<file path="config.mk">
export PLATFORM = asap7
export DESIGN_NAME = atm_light_stream
export DESIGN_NICKNAME = d
export VERILOG_FILES = /design/src/rtl/atm_light_stream.sv
export SDC_FILE = /design/constraint.sdc
export NUM_CORES = 1
export LEC_CHECK = 0
export BUFFER_PORTS_ARGS = -buffer_cell BUFx2_ASAP7_75t_R
export CAP_MARGIN = 20
export CORE_ASPECT_RATIO = 0.5
export CORE_MARGIN = 1
export CORE_UTILIZATION = 65
export CORNER = BC
export CTS_BUF_LIST = BUFx4_ASAP7_75t_R
export DETAILED_ROUTE_END_ITERATION = 10
export GPL_TIMING_DRIVEN = 0
export HOLD_SLACK_MARGIN = 6.0
export PLACE_DENSITY = 0.87
export SLEW_MARGIN = 20
export SYNTH_ARGS = -nofsm -noshare
export SYNTH_HDL_FRONTEND = slang
export SYNTH_SLANG_ARGS = --single-unit
export TNS_END_PERCENT = 20
</file>
<file path="constraint.sdc">
# times in ps, capacitances in fF
create_clock -name clk -period 745 [get_ports clk]
set_input_delay 149 -clock clk [delete_from_list [all_inputs] [get_ports clk]]
set_output_delay 149 -clock clk [all_outputs]
set_load 10 [all_outputs]
</file>
<file path="src/rtl/atm_light_stream.sv">
// atm_light_stream: frame-level atmospheric light estimator.
// Tracks the brightest dark-channel pixel per frame, optionally IIR-smooths
// the result across frames, then derives per-channel reciprocals with a
// serial restoring divider (one quotient bit per cycle, one channel at a time).
module atm_light_stream #(
    parameter int DW        = 8,
    parameter int NCH       = 3,
    parameter int INV_W     = 16,
    parameter int SMOOTH_SH = 0
) (
    input  logic                 clk,
    input  logic                 rst,
    input  logic                 pix_valid,
    input  logic                 pix_sof,
    input  logic                 pix_eof,
    input  logic [NCH*DW-1:0]    pix_data,
    output logic [NCH*DW-1:0]    a_out,
    output logic [NCH*INV_W-1:0] inv_out,
    output logic [DW-1:0]        dark_max,
    output logic                 a_valid,
    output logic                 busy,
    output logic                 frame_err
);
    localparam int QW = 2*DW + 1;                  // quotient bits of 2^(2*DW)/A
    localparam int WW = (QW > INV_W) ? QW : INV_W;
    localparam int BW = $clog2(QW);
    localparam int CW = (NCH > 1) ? $clog2(NCH) : 1;
    localparam logic [63:0] INV_RST_FULL = (64'd1 << (2*DW)) / ((64'd1 << DW) - 64'd1);
    localparam logic [INV_W-1:0] INV_RST =
        (INV_RST_FULL >= (64'd1 << INV_W)) ? {INV_W{1'b1}} : INV_RST_FULL[INV_W-1:0];

    typedef enum logic [1:0] {S_IDLE, S_SMOOTH, S_DIV, S_DONE} state_t;
    state_t r_state, w_state_nx;

    logic                 r_in_frame;
    logic [NCH*DW-1:0]    r_cand;
    logic [DW-1:0]        r_cand_d;
    logic [NCH*DW-1:0]    r_af;          // accepted frame's candidate colour
    logic [DW-1:0]        r_df;          // accepted frame's dark maximum
    logic [NCH*DW-1:0]    r_as;          // smoothed A used by the divider
    logic                 r_first;
    logic [DW:0]          r_rem;
    logic [QW-1:0]        r_q;
    logic [BW-1:0]        r_bit;
    logic [CW-1:0]        r_ch;
    logic [NCH*INV_W-1:0] r_inv;
    logic [NCH*DW-1:0]    r_a_out;
    logic [NCH*INV_W-1:0] r_inv_out;
    logic [DW-1:0]        r_dark_max;
    logic                 r_a_valid;
    logic                 r_frame_err;

    logic [DW-1:0]        w_d;
    logic                 w_hit, w_take, w_eof, w_accept, w_drop, w_sof_err, w_last;
    logic [NCH*DW-1:0]    w_fin;
    logic [DW-1:0]        w_fin_d;
    logic [NCH*DW-1:0]    w_smooth;
    logic [DW-1:0]        w_div;
    logic [DW+1:0]        w_rem_sh, w_rem_nx;
    logic                 w_ge;
    logic [QW-1:0]        w_q_nx;
    logic [WW-1:0]        w_qw;
    logic [INV_W-1:0]     w_sat;

    // Dark value of the incoming pixel: minimum over colour channels
    always_comb begin
        w_d = pix_data[DW-1:0];
        for (int c = 1; c < NCH; c++)
            if (pix_data[c*DW +: DW] < w_d) w_d = pix_data[c*DW +: DW];
    end

    // A pixel counts if it opens a frame or lands inside one; strict > keeps
    // the first pixel in raster order on ties
    assign w_hit     = pix_valid & (pix_sof | r_in_frame);
    assign w_take    = pix_sof | (w_d > r_cand_d);
    assign w_fin     = w_take ? pix_data : r_cand;
    assign w_fin_d   = w_take ? w_d : r_cand_d;
    assign w_eof     = w_hit & pix_eof;
    assign w_accept  = w_eof & (r_state == S_IDLE);
    assign w_drop    = w_eof & (r_state != S_IDLE);
    assign w_sof_err = pix_valid & pix_sof & r_in_frame;
    assign w_last    = (r_ch == CW'(NCH-1)) && (r_bit == BW'(QW-1));

    // Per-channel IIR step in signed arithmetic wide enough for the difference
    for (genvar c = 0; c < NCH; c++) begin : g_smooth
        logic signed [DW+1:0] w_diff, w_sum;
        assign w_diff = $signed({2'b00, r_af[c*DW +: DW]}) - $signed({2'b00, r_as[c*DW +: DW]});
        assign w_sum  = $signed({2'b00, r_as[c*DW +: DW]}) + (w_diff >>> SMOOTH_SH);
        assign w_smooth[c*DW +: DW] = w_sum[DW-1:0];
    end

    // One restoring-divide step; the dividend is a single 1 followed by zeros
    always_comb begin
        w_div    = r_as[int'(r_ch)*DW +: DW];
        w_rem_sh = {r_rem, (r_bit == '0)};
        w_ge     = (w_rem_sh >= {2'b00, w_div});
        w_rem_nx = w_ge ? (w_rem_sh - {2'b00, w_div}) : w_rem_sh;
        w_q_nx   = {r_q[QW-2:0], w_ge};
        w_qw     = WW'(w_q_nx);
        w_sat    = ((w_div == '0) || ((w_qw >> INV_W) != '0)) ? {INV_W{1'b1}} : w_qw[INV_W-1:0];
    end

    // Frame accumulator runs regardless of divider activity
    always_ff @(posedge clk) begin
        if (rst) begin
            r_in_frame <= 1'b0;
            r_cand     <= '0;
            r_cand_d   <= '0;
        end else if (w_hit) begin
            r_cand     <= w_fin;
            r_cand_d   <= w_fin_d;
            r_in_frame <= ~pix_eof;
        end
    end

    // FSM state register
    always_ff @(posedge clk) begin
        if (rst) r_state <= S_IDLE;
        else     r_state <= w_state_nx;
    end

    // FSM next state
    always_comb begin
        w_state_nx = r_state;
        case (r_state)
            S_IDLE:   if (w_accept) w_state_nx = S_SMOOTH;
            S_SMOOTH: w_state_nx = S_DIV;
            S_DIV:    if (w_last) w_state_nx = S_DONE;
            S_DONE:   w_state_nx = S_IDLE;
            default:  w_state_nx = S_IDLE;
        endcase
    end

    // Hand-off, smoothing, divider and output registers
    always_ff @(posedge clk) begin
        if (rst) begin
            r_af        <= '0;
            r_df        <= '0;
            r_as        <= '1;
            r_first     <= 1'b1;
            r_rem       <= '0;
            r_q         <= '0;
            r_bit       <= '0;
            r_ch        <= '0;
            r_inv       <= {NCH{INV_RST}};
            r_a_out     <= '1;
            r_inv_out   <= {NCH{INV_RST}};
            r_dark_max  <= '0;
            r_a_valid   <= 1'b0;
            r_frame_err <= 1'b0;
        end else begin
            r_a_valid   <= 1'b0;
            r_frame_err <= w_drop | w_sof_err;
            if (w_accept) begin
                r_af <= w_fin;
                r_df <= w_fin_d;
            end
            case (r_state)
                S_SMOOTH: begin
                    r_as    <= r_first ? r_af : w_smooth;
                    r_first <= 1'b0;
                    r_rem   <= '0;
                    r_q     <= '0;
                    r_bit   <= '0;
                    r_ch    <= '0;
                end
                S_DIV: begin
                    if (r_bit == BW'(QW-1)) begin
                        r_inv[int'(r_ch)*INV_W +: INV_W] <= w_sat;
                        r_rem <= '0;
                        r_q   <= '0;
                        r_bit <= '0;
                        r_ch  <= w_last ? '0 : r_ch + 1'b1;
                    end else begin
                        r_rem <= w_rem_nx[DW:0];
                        r_q   <= w_q_nx;
                        r_bit <= r_bit + 1'b1;
                    end
                end
                S_DONE: begin
                    r_a_out    <= r_as;
                    r_inv_out  <= r_inv;
                    r_dark_max <= r_df;
                    r_a_valid  <= 1'b1;
                end
                default: ;
            endcase
        end
    end

    assign a_out     = r_a_out;
    assign inv_out   = r_inv_out;
    assign dark_max  = r_dark_max;
    assign a_valid   = r_a_valid;
    assign busy      = (r_state != S_IDLE);
    assign frame_err = r_frame_err;

endmodule

</file>
==> metrics.txt, run 1 <==
DP Area 208 µm²; synthesized area between 150 and 200 µm²; Die Height 14.3 µm; Max-Cap Viols 0; via count roughly 15k; CP Class primary input to flip-flop; hold buffers post-CTS 0; Startpoint Class primary input; Skew-Pair Late Insertion Delay between 70 and 80 ps; Clock Sinks ~250; TritonCTS Buffers 41; LEAKAGE approximately 140 nW; core area between 200 and 300 µm²; worst r2r dst r_rem[2]$_SDFFE_PP0P_; Setup Skew between 5 and 6 ps; headroom to the max-slew limit 77.8%; worst-case hold path end point a_out[16]$_SDFFE_PP1P_; Final min period between 500 and 600 ps; wire length per cell ~2.4 µm; warnings from Yosys 1; Critical-path top delay cell AOI211x1; Yosys cell types 48; Post-synth ARST share 0%; Detailed Place HPWL between 3000 and 4000 µm; worst endpoint required time 802 ps; Top Metal Used M6; root buffer cell BUFx4; reg2reg setup slack 288 ps; Initial Util between 60% and 70%; Reg2Reg Depth 19; critical-path maximum fanout 10; drt pass-1 iters 4; first-pass GRT wire length approximately 6600 µm; endpoints failing setup 0; PostCTS Resize Cnt 0; gr usage total 13.1%; routed length on M2 roughly 1400 µm; Mapped Nets roughly 1.5k; grt ovf 0; M4 wire length ~570 µm; H-tree depth 2; fin. max-slew vios 0; Clock transition at path regs around 14 ps; critical path, cell by cell BUFx2 -> INVx1 -> OA222x2 -> AND5x2 -> OAI21x1 -> BUFx6f -> NAND2x2 -> AO21x2 -> AO221x1 -> AOI211x1 -> OR3x2 -> OAI21x1 -> XNOR2x2 -> OR5x1 -> AND3x1 -> BUFx2 -> AO221x1 -> AOI21x1; final hold vios 0; Critical R2R Launch r_ch[0]$_SDFFE_PP0P_; post-route cell area 215 µm²; most common flop cell mapped by yosys DFFHQNx1; area leader, netlist DFFHQNx1; P&R area growth vs syn 8.28%; worst min path class flip-flop to flip-flop; setup ws final 198 ps; vias in the first global route 13.2k; Die Area between 300 and 400 µm²; Via density ~8.2; ANT nets after route 0; Crit path largest cell delay roughly 38 ps; critical path endpoint category flip-flop; post-synthesis sequential area ratio between 30% and 40%; syn avg cell area 0.131 µm²; Top-Level Pins about 110; largest net degree at the start of global routing 11; Syn Inst Count about 1.5k; final period utilization between 70% and 80%; setup_tns 0 ps; Hold Crit Start r_as[16]$_SDFFE_PP1P_; drt total wl roughly 4200 µm; fraction of layout instances using a drive strength above 1 34.2%; maximum VDD drop around 0.0015 V; initial drt markers between 400 and 500; Die Wd approximately 27 µm; outcome complete, no violations; diode count 0; # rows 45; # port buffers between 100 and 150; clk buf depth 3; setup bufs post-CTS 0; RSZ-0062 raised after global routing no; achievable frequency 1830 MHz; DR DRC count 0; Final GP Congestion 0.601; CP arrival a little over 600 ps; M3 wire length ~2100 µm; CTS tree built; Seq cells post-synth approximately 250; WHS roughly 45 ps; Post-Place Worst Slack 139 ps; top cell type's share of synthesized area between 30% and 40%; WHS Path Cells 2; nets about 1.7k; worst slew pin tran 71.0 ps; cell area power density slightly above 5000 nW/µm²; synth top area cells DFFHQNx1 37%, NAND2x1 11%, OA211x2 5.9%
-- sequential cells by signal, indices dropped and copies added, names as in the netlist --
register    flops
inv_out        48
r_inv          48
a_out          24
r_af           24
r_as           24
r_cand         24
r_q            16
r_rem           9
dark_max        8
r_cand_d        8
r_df            8
r_bit           5
r_ch            2
r_state         2
a_valid         1
frame_err       1
r_in_frame      1
-- worst max path at each step --
| stage | cells after the start | from | end |
|---|---|---|---|
| after floorplan | 18 | pix_data[15] | r_af[5]$_SDFFE_PP0P_ |
| after global placement | 18 | pix_data[6] | r_af[13]$_SDFFE_PP0P_ |
| after detailed placement | 18 | pix_data[6] | r_cand_d[3]$_SDFFE_PP0P_ |
| after CTS | 18 | pix_data[6] | r_cand[22]$_SDFFE_PP0P_ |
| after global routing | 18 | pix_data[6] | r_cand_d[2]$_SDFFE_PP0P_ |
| final | 18 | pix_data[6] | r_cand[12]$_SDFFE_PP0P_ |
-- cells in the final DEF, fill, tap and decap left out, types with 21 or more instances in the layout --
cell type / Yosys / final
NAND2x1: 260 / 260
DFFHQNx1: 253 / 253
BUFx2: 110 / 215
INVx1: 187 / 187
OA211x2: 101 / 101
AO21x1: 92 / 92
OR3x1: 75 / 75
BUFx4: 0 / 57
AND2x2: 45 / 45
AOI21x1: 42 / 42
AO221x1: 40 / 40
OR4x1: 37 / 37
AO211x2: 36 / 36
OA21x2: 23 / 23
XNOR2x2: 21 / 21
-- area by class of cell --
type | instances | area [µm²]
Multi-Input combinational cell | 941 | 106
Fill cell | 1431 | 84.7
Sequential cell | 253 | 73.8
Buffer | 129 | 10.4
Inverter | 187 | 8.18
Timing Repair Buffer | 105 | 7.65
Clock buffer | 57 | 5.82
Tap cell | 90 | 2.62
Clock inverter | 5 | 0.306
-- critical path: cells and delay by family --
kind,cells,cell delay (ps)
buf+inv,4,83
compound gates,8,192
simple gates,5,140
xor+xnor,1,30
-- Yosys cell counts, types with 11 or more instances --
cell type / number
AND5x1: 11
INVx1: 187
BUFx2: 110
OAI21x1: 14
AOI21x1: 42
AND3x1: 20
OAI22x1: 18
NOR2x1: 12
AND2x2: 45
DFFHQNx1: 253
OA211x2: 101
AO221x1: 40
XNOR2x2: 21
AO211x2: 36
OA21x2: 23
OR3x1: 75
OR4x1: 37
NAND2x1: 260
AND5x2: 20
AO21x1: 92
BUFx6f: 11
-- power by group --
group	total, mW	internal (mW)	leakage, nW	switching (mW)
combinational	0.188	0.0772	96.6	0.110
sequential	0.540	0.529	39.2	0.0108
clock	0.361	0.183	4.52	0.178
-- metrics by stage --
step	power [mW]	std cells	util [%]
6_report	1.09	1767	71.7
3_5_place_dp	0.741	1705	69.7
4_1_cts	1.08	1767	71.7
5_1_grt	1.11	1767	71.7
3_3_place_gp	0.738	1705	69.7
2_1_floorplan	0.714	1510	-
-- kinds of logic after synthesis --
logic type / share of synthesized area [%]
AO/OA/AOI/OAI: 25.1
XOR/XNOR: 1.87
adder cells (fa/ha/maj): 1.01
buffers and inverters: 9.35
flip-flops: 37.2
AND/OR/NAND/NOR: 25.4
-- layer usage --
layer / vias to the layer above / global-route usage [%]
M7: - / 0
M5: 6 / 2.68
M4: 158 / 3.14
M1: 5502 / -
M3: 1185 / 27.3
M2: 7670 / 30.3
M6: 0 / 0
Power figures use the tool's default switching activity.
==> inputs of run 2 (changes only) <==
- ABC_AREA: unset -> 1
- CORE_UTILIZATION: 65 -> 62
- PLACE_DENSITY: 0.87 -> 0.84
- clock period: 745 -> 530 ps (I/O delays scaled with it)
==> run 2 against run 1 <==
Against the previous run: sequential power rose by 43%; clock power grew 41%; core utilization down 2.3 points; critical endpoint is now r_df[5]$_SDFFE_PP0P_; largest power group unchanged.
==> metrics.txt, run 2 <==
fin. max-slew vios 0 (unchanged); Yosys cell types 39 (-19%); hold buffers post-CTS 0 (unchanged); worst endpoint required time 587 ps (-215 ps); cell area power density 7930 nW/µm² (+56%); top cell type's share of synthesized area 38.1% (+0.85 points); Max-Cap Viols 0 (unchanged); # rows 45 (unchanged); warnings from Yosys 1 (unchanged); initial drt markers 172 (-65%); Final GP Congestion 0.578 (-3.9%); Post-synth top cells 253 x DFFHQNx1, 228 x AO21x1, 200 x AOI21x1, 195 x INVx1, 124 x OAI21x1; reg2reg setup slack 140 ps (-149 ps); synth top area cells DFFHQNx1 38%, AOI21x1 12%, AO21x1 10%; crit path from pix_data[10]; clk buf depth 3 (unchanged); DR DRC count 0 (unchanged); Reg2Reg Depth 15 (-4); Skew-Pair Late Insertion Delay 71 ps (about the same); Clock transition at path regs 14 ps (about the same); crit path capture r_df[5]$_SDFFE_PP0P_; via count 13.2k (-9.4%); root buffer cell BUFx4; headroom to the max-slew limit 75.7% (-2.1 points); worst slew pin tran 77.6 ps (+6.59 ps); synthesized area 194 µm² (-2.2%); CP delay by family, top simple AND/OR/NAND/NOR gates; outcome complete, no violations; Die Wd 27.0 µm (+1.2%); Seq cells post-synth 253 (unchanged); Post-Place Worst Slack -24.5 ps (-163 ps); WHS 33.1 ps (-11.6 ps); Pwr Total 1.67 mW (+53%); achievable frequency a little over 2000 MHz; final period utilization around 90%; Syn Inst Count 1504 (-0.40%); LEAKAGE 131 nW (-7.0%); Post-synth ARST share 0% (unchanged); wire length per cell 2.11 µm (-12%); CP arrival 548 ps (-55 ps); Crit path depth 26 (+8); Mapped Nets 1537 (-0.39%); worst r2r dst r_rem[0]$_SDFFE_PP0P_; Via density 7.45 (-9.3%); CP dominant cell by count AOI21x1; first-pass GRT wire length 6060 µm (-8.0%); Die Height 14.5 µm (+1.1%); Final min period slightly below 500 ps; gr usage total 11.6% (-1.5 points); syn avg cell area 0.129 µm² (-1.8%); H-tree depth 2 (unchanged); Clock Sinks 253 (unchanged); fraction of layout instances using a drive strength above 1 27.6% (-6.6 points); Setup Skew 5.94 ps (+0.499 ps); setup bufs post-CTS 0 (unchanged); most common flop cell mapped by yosys DFFHQNx1; CP Class primary input to flip-flop; core area 303 µm² (+1.3%); nets 1684 (-0.41%); maximum VDD drop 0.00227 V (+54%); Die Area 391 µm² (+2.2%); critical path endpoint category flip-flop; worst min path class flip-flop to flip-flop; RSZ-0062 raised after global routing no; largest net degree at the start of global routing 11 (unchanged); grt ovf 0 (unchanged); Startpoint Class primary input; vias in the first global route 12.6k (-4.6%); post-synthesis sequential area ratio 38.1% (+0.85 points); Top-Level Pins 112 (unchanged); most frequent cell after synthesis DFFHQNx1; Final Core Density 69.4% (-2.3 points); Critical R2R Launch r_ch[0]$_SDFFE_PP0P_; # port buffers 106 (+0.95%); drt pass-1 iters 4 (unchanged); endpoints failing setup 0 (unchanged); worst path bufs/invs 6 (+2); critical-path maximum fanout 10 (unchanged); P&R area growth vs syn 8.57%; Crit path largest cell delay 29 ps (-9 ps); commonest non-fill, non-tap cell in the layout DFFHQNx1; drt total wl 3720 µm (-12%); diode count 0 (unchanged); most frequent cells in the layout 253 x DFFHQNx1, 228 x AO21x1, 200 x AOI21x1; TritonCTS Buffers 39 (-4.9%); Critical-path top delay cell OAI21x1; Detailed Place HPWL 2930 µm (-9.2%); # fillers 1497 (+4.6%); setup ws final 38.8 ps (-159 ps); area leader, netlist DFFHQNx1; PostCTS Resize Cnt 0 (unchanged); Initial Util 63.9% (-2.3 points); final hold vios 0 (unchanged); CTS tree built; ANT nets after route 0 (unchanged)
==> run 2: per-layer routing <==
metal / global-route usage, % / wire length (µm) / up-vias
M5: 1.99 / 90 / 2
M2: 26.9 / 1370 / 7098
M3: 24.5 / 1890 / 701
M7: 0 / 0 / -
M4: 2.79 / 368 / 116
M1: - / - / 5236
M6: 0 / 4 / 0
==> run 2: layout make-up <==
class                   count  area [µm²]  area share (%)
multi-input cells         949         102            48.7
flip-flops and latches    253        73.8            35.1
inverters                 207        9.27            4.41
plain buffers              95        8.31            3.95
repair buffers            106        7.73            3.67
clock buffers              56        5.72            2.72
well taps                  90        2.62            1.25
clock inverters             9       0.525           0.250
==> run 2: worst min-delay path by stage <==
stage | startpoint | end | cells past startpoint
finish | r_af[17]$_SDFFE_PP0P_ | r_as[17]$_SDFFE_PP1P_ | 1
global route | r_af[17]$_SDFFE_PP0P_ | r_as[17]$_SDFFE_PP1P_ | 1
CTS | r_af[18]$_SDFFE_PP0P_ | r_as[18]$_SDFFE_PP1P_ | 1
detailed placement | r_af[18]$_SDFFE_PP0P_ | r_as[18]$_SDFFE_PP1P_ | 1
global placement | r_af[16]$_SDFFE_PP0P_ | r_as[16]$_SDFFE_PP1P_ | 1
floorplan | r_af[0]$_SDFFE_PP0P_ | r_as[0]$_SDFFE_PP1P_ | 1
==> run 2: stage by stage <==
stage / cell area [µm²] / TNS, ps / std cells
floorplan: 194 / 0 / 1504
global placement: 204 / -800 / 1700
detailed placement: 204 / -1275 / 1700
CTS: 210 / 0 / 1765
global route: 210 / 0 / 1765
finish: 210 / 0 / 1765
==> run 2: worst reg2reg max path, stage delays in order (launching register included) <==
cell and delay, ps:
DFFHQNx1 50, NOR2x1 22, INVx1 22, OA22x2 22
OA21x2 20, NOR2x1 12, FAx1 24, FAx1 25
FAx1 30, AOI22x1 17, OA21x2 28, AND2x2 29
INVx1 28, OR2x2 21, AO32x1 18, AND2x2 15
==> run 2: kinds of logic (layout without fill, tap and decap cells) <==
| kind of cell | Yosys count | in the layout | share of synthesized area (%) |
|---|---|---|---|
| compound gates | 619 | 619 | 33.9 |
| flops | 253 | 253 | 38.1 |
| fa+ha+maj | 5 | 5 | 0.489 |
| xor+xnor | 20 | 20 | 1.68 |
| simple gates | 305 | 305 | 16.8 |
| buf+inv | 302 | 473 | 9.08 |
==> run 2: report_power, final <==
group,leakage (nW),switching [mW],internal [mW]
clock network,4.56,0.255,0.254
registers,39.2,0.0220,0.749
logic,86.8,0.251,0.136
==> inputs of run 3 (changes only) <==
- CAP_MARGIN: 20 -> unset
- clock period: 530 -> 490 ps (I/O delays scaled with it)
==> run 3 against run 2 <==
Against the previous run: non-clock buffer count increased by 2; highest routed layer is now M5; via count increased by 0.84%; clock skew increased by 0.24 ps; worst setup slack got worse by 19 ps; core utilization increased by 0.062 points; wire length decreased by 0.16%; design area about the same; register-to-register slack got worse by 39 ps.
==> metrics.txt, run 3 (synthesized netlist as in run 2, its figures left out) <==
outcome complete, no violations; root buffer cell BUFx4; Clock Sinks 253 (unchanged); Inst Count DP 1700 (unchanged); grt ovf 0 (unchanged); Initial Util 63.9% (unchanged); Startpoint Class primary input; Die Height 14.5 µm (unchanged); Final min period 470 ps; nets 1686 (+0.12%); CTS tree built; Skew-Pair Late Insertion Delay 71 ps (about the same); P&R area growth vs syn 8.66% (about the same); wire length per cell 2.10 µm (-0.27%); vias in the first global route 12.6k (unchanged); final period utilization between 90% and 100%; TritonCTS Buffers 39 (unchanged); largest net degree at the start of global routing 11 (unchanged); final hold vios 0 (unchanged); DR DRC count 0 (unchanged); via count 13.3k (+0.84%); initial drt markers 178 (+3.5%); Clock transition at path regs 14 ps (about the same); worst endpoint required time 547 ps (-40 ps); # port buffers 106 (unchanged); critical path endpoint category flip-flop; drt total wl 3710 µm (-0.16%); Top-Level Pins 112 (unchanged); H-tree depth 2 (unchanged); fin. max-slew vios 0 (unchanged); worst slew pin tran 71.5 ps (-6.07 ps); core area 303 µm² (unchanged); headroom to the max-slew limit 77.6% (+1.9 points); Reg2Reg Depth 16 (+1); endpoints failing setup 0 (unchanged); worst min path class flip-flop to flip-flop; first-pass GRT wire length 6060 µm (unchanged); diode count 0 (unchanged); commonest non-fill, non-tap cell in the layout DFFHQNx1; ANT nets after route 0 (unchanged); Final GP Congestion 0.578 (unchanged); Die Area 391 µm² (unchanged); WHS Path Cells 1 (unchanged); gr usage total 11.6% (unchanged); maximum VDD drop 0.00244 V (+7.9%); Die Wd 27.0 µm (unchanged); WHS 33.4 ps (+0.314 ps); achievable frequency ~2100 MHz; most frequent cells in the layout 253 x DFFHQNx1, 228 x AO21x1, 200 x AOI21x1; Max-Cap Viols 0 (unchanged); clk buf depth 3 (unchanged); Final Instance Count excl. Fillers 1767 (+0.11%); setup_tns 0 ps (unchanged); cell area power density 8570 nW/µm² (+8.2%); LEAKAGE 131 nW (+0.13%); fraction of layout instances using a drive strength above 1 27.8% (+0.15 points); CP Class primary input to flip-flop; Via density 7.51 (+0.72%); Setup Skew 6.18 ps (+0.236 ps); CP arrival 528 ps (-21 ps); critical-path maximum fanout 10 (unchanged); drt pass-1 iters 4 (unchanged); RSZ-0062 raised after global routing no; # rows 45 (unchanged); Detailed Place HPWL 2930 µm (unchanged)
[run 3: cell types whose count changed in the layout (fill, tap and decap cells not counted)]
cell,delta
INVx1,-1
BUFx3,+2
INVx2,+1
[run 3: final cells by class]
cell class	count	area (µm²)
multi-input cells	949	102
fillers	1494	92.6
flip-flops and latches	253	73.8
inverters	207	9.29
plain buffers	95	8.31
repair buffers	108	7.90
clock buffers	56	5.72
well taps	90	2.62
clock inverters	9	0.525
[run 3: path summary, 6_finish.rpt]
check                             start               endpoint  slack, ps
setup / recovery           pix_data[10]   r_df[5]$_SDFFE_PP0P_         20
hold / removal    r_af[18]$_SDFFE_PP0P_  r_as[18]$_SDFFE_PP1P_         33
setup reg to reg   r_ch[1]$_SDFFE_PP0P_  r_rem[0]$_SDFFE_PP0P_        100
hold reg to reg   r_af[18]$_SDFFE_PP0P_  r_as[18]$_SDFFE_PP1P_         33
[run 3: stage by stage]
| step | utilization (%) | setup WS [ps] | power, mW | cell area (µm²) |
|---|---|---|---|---|
| 4_1_cts | 69.4 | 15.6 | 1.80 | 210 |
| 5_1_grt | 69.4 | 7.25 | 1.85 | 210 |
| 6_report | 69.4 | 19.6 | 1.80 | 210 |
| 3_3_place_gp | 67.3 | -48.4 | 1.27 | 204 |
| 2_1_floorplan | - | 2.36 | 1.23 | 194 |
| 3_5_place_dp | 67.3 | -56.5 | 1.28 | 204 |
[run 3: critical path, stage by stage]
cell and delay, ps:
BUFx2 19, INVx2 16, NOR2x1 11, AOI21x1 11, OAI21x1 21, NAND2x2 28, NAND2x2 19, NOR2x1 17
OAI21x1 13, AOI21x1 16, INVx2 7, AOI21x1 14, OAI21x1 29, BUFx12f 26, NOR2x2 11, OAI21x1 14
NAND2x1 15, NOR2x1 10, NAND2x1 13, NOR2x2 13, INVx2 7, AOI21x1 25, BUFx12f 27, NAND2x2 12
NAND2x2 10, AOI21x1 10
[run 3: repair_timing]
action / CTS / global route
endpoints found under the setup margin: 0 / 28
endpoints found under the hold margin: 0 / 0
gates resized for setup: 0 / 1
setup buffers: 0 / 2
hold buffers: 0 / 0
[run 3: report_power, final]
part / internal (mW) / switching [mW] / leakage [nW]
clock network: 0.275 / 0.276 / 4.56
logic: 0.148 / 0.271 / 87.0
registers: 0.810 / 0.0239 / 39.2
total: 1.23 / 0.571 / 131
[run 3: metal layers]
layer | track usage [%] | routed length [µm] | vias to the layer above
M7 | 0 | 0 | -
M1 | - | - | 5239
M4 | 2.79 | 381 | 122
M6 | 0 | 0 | 0
M2 | 26.9 | 1360 | 7142
M3 | 24.5 | 1880 | 760
M5 | 1.99 | 91 | 0
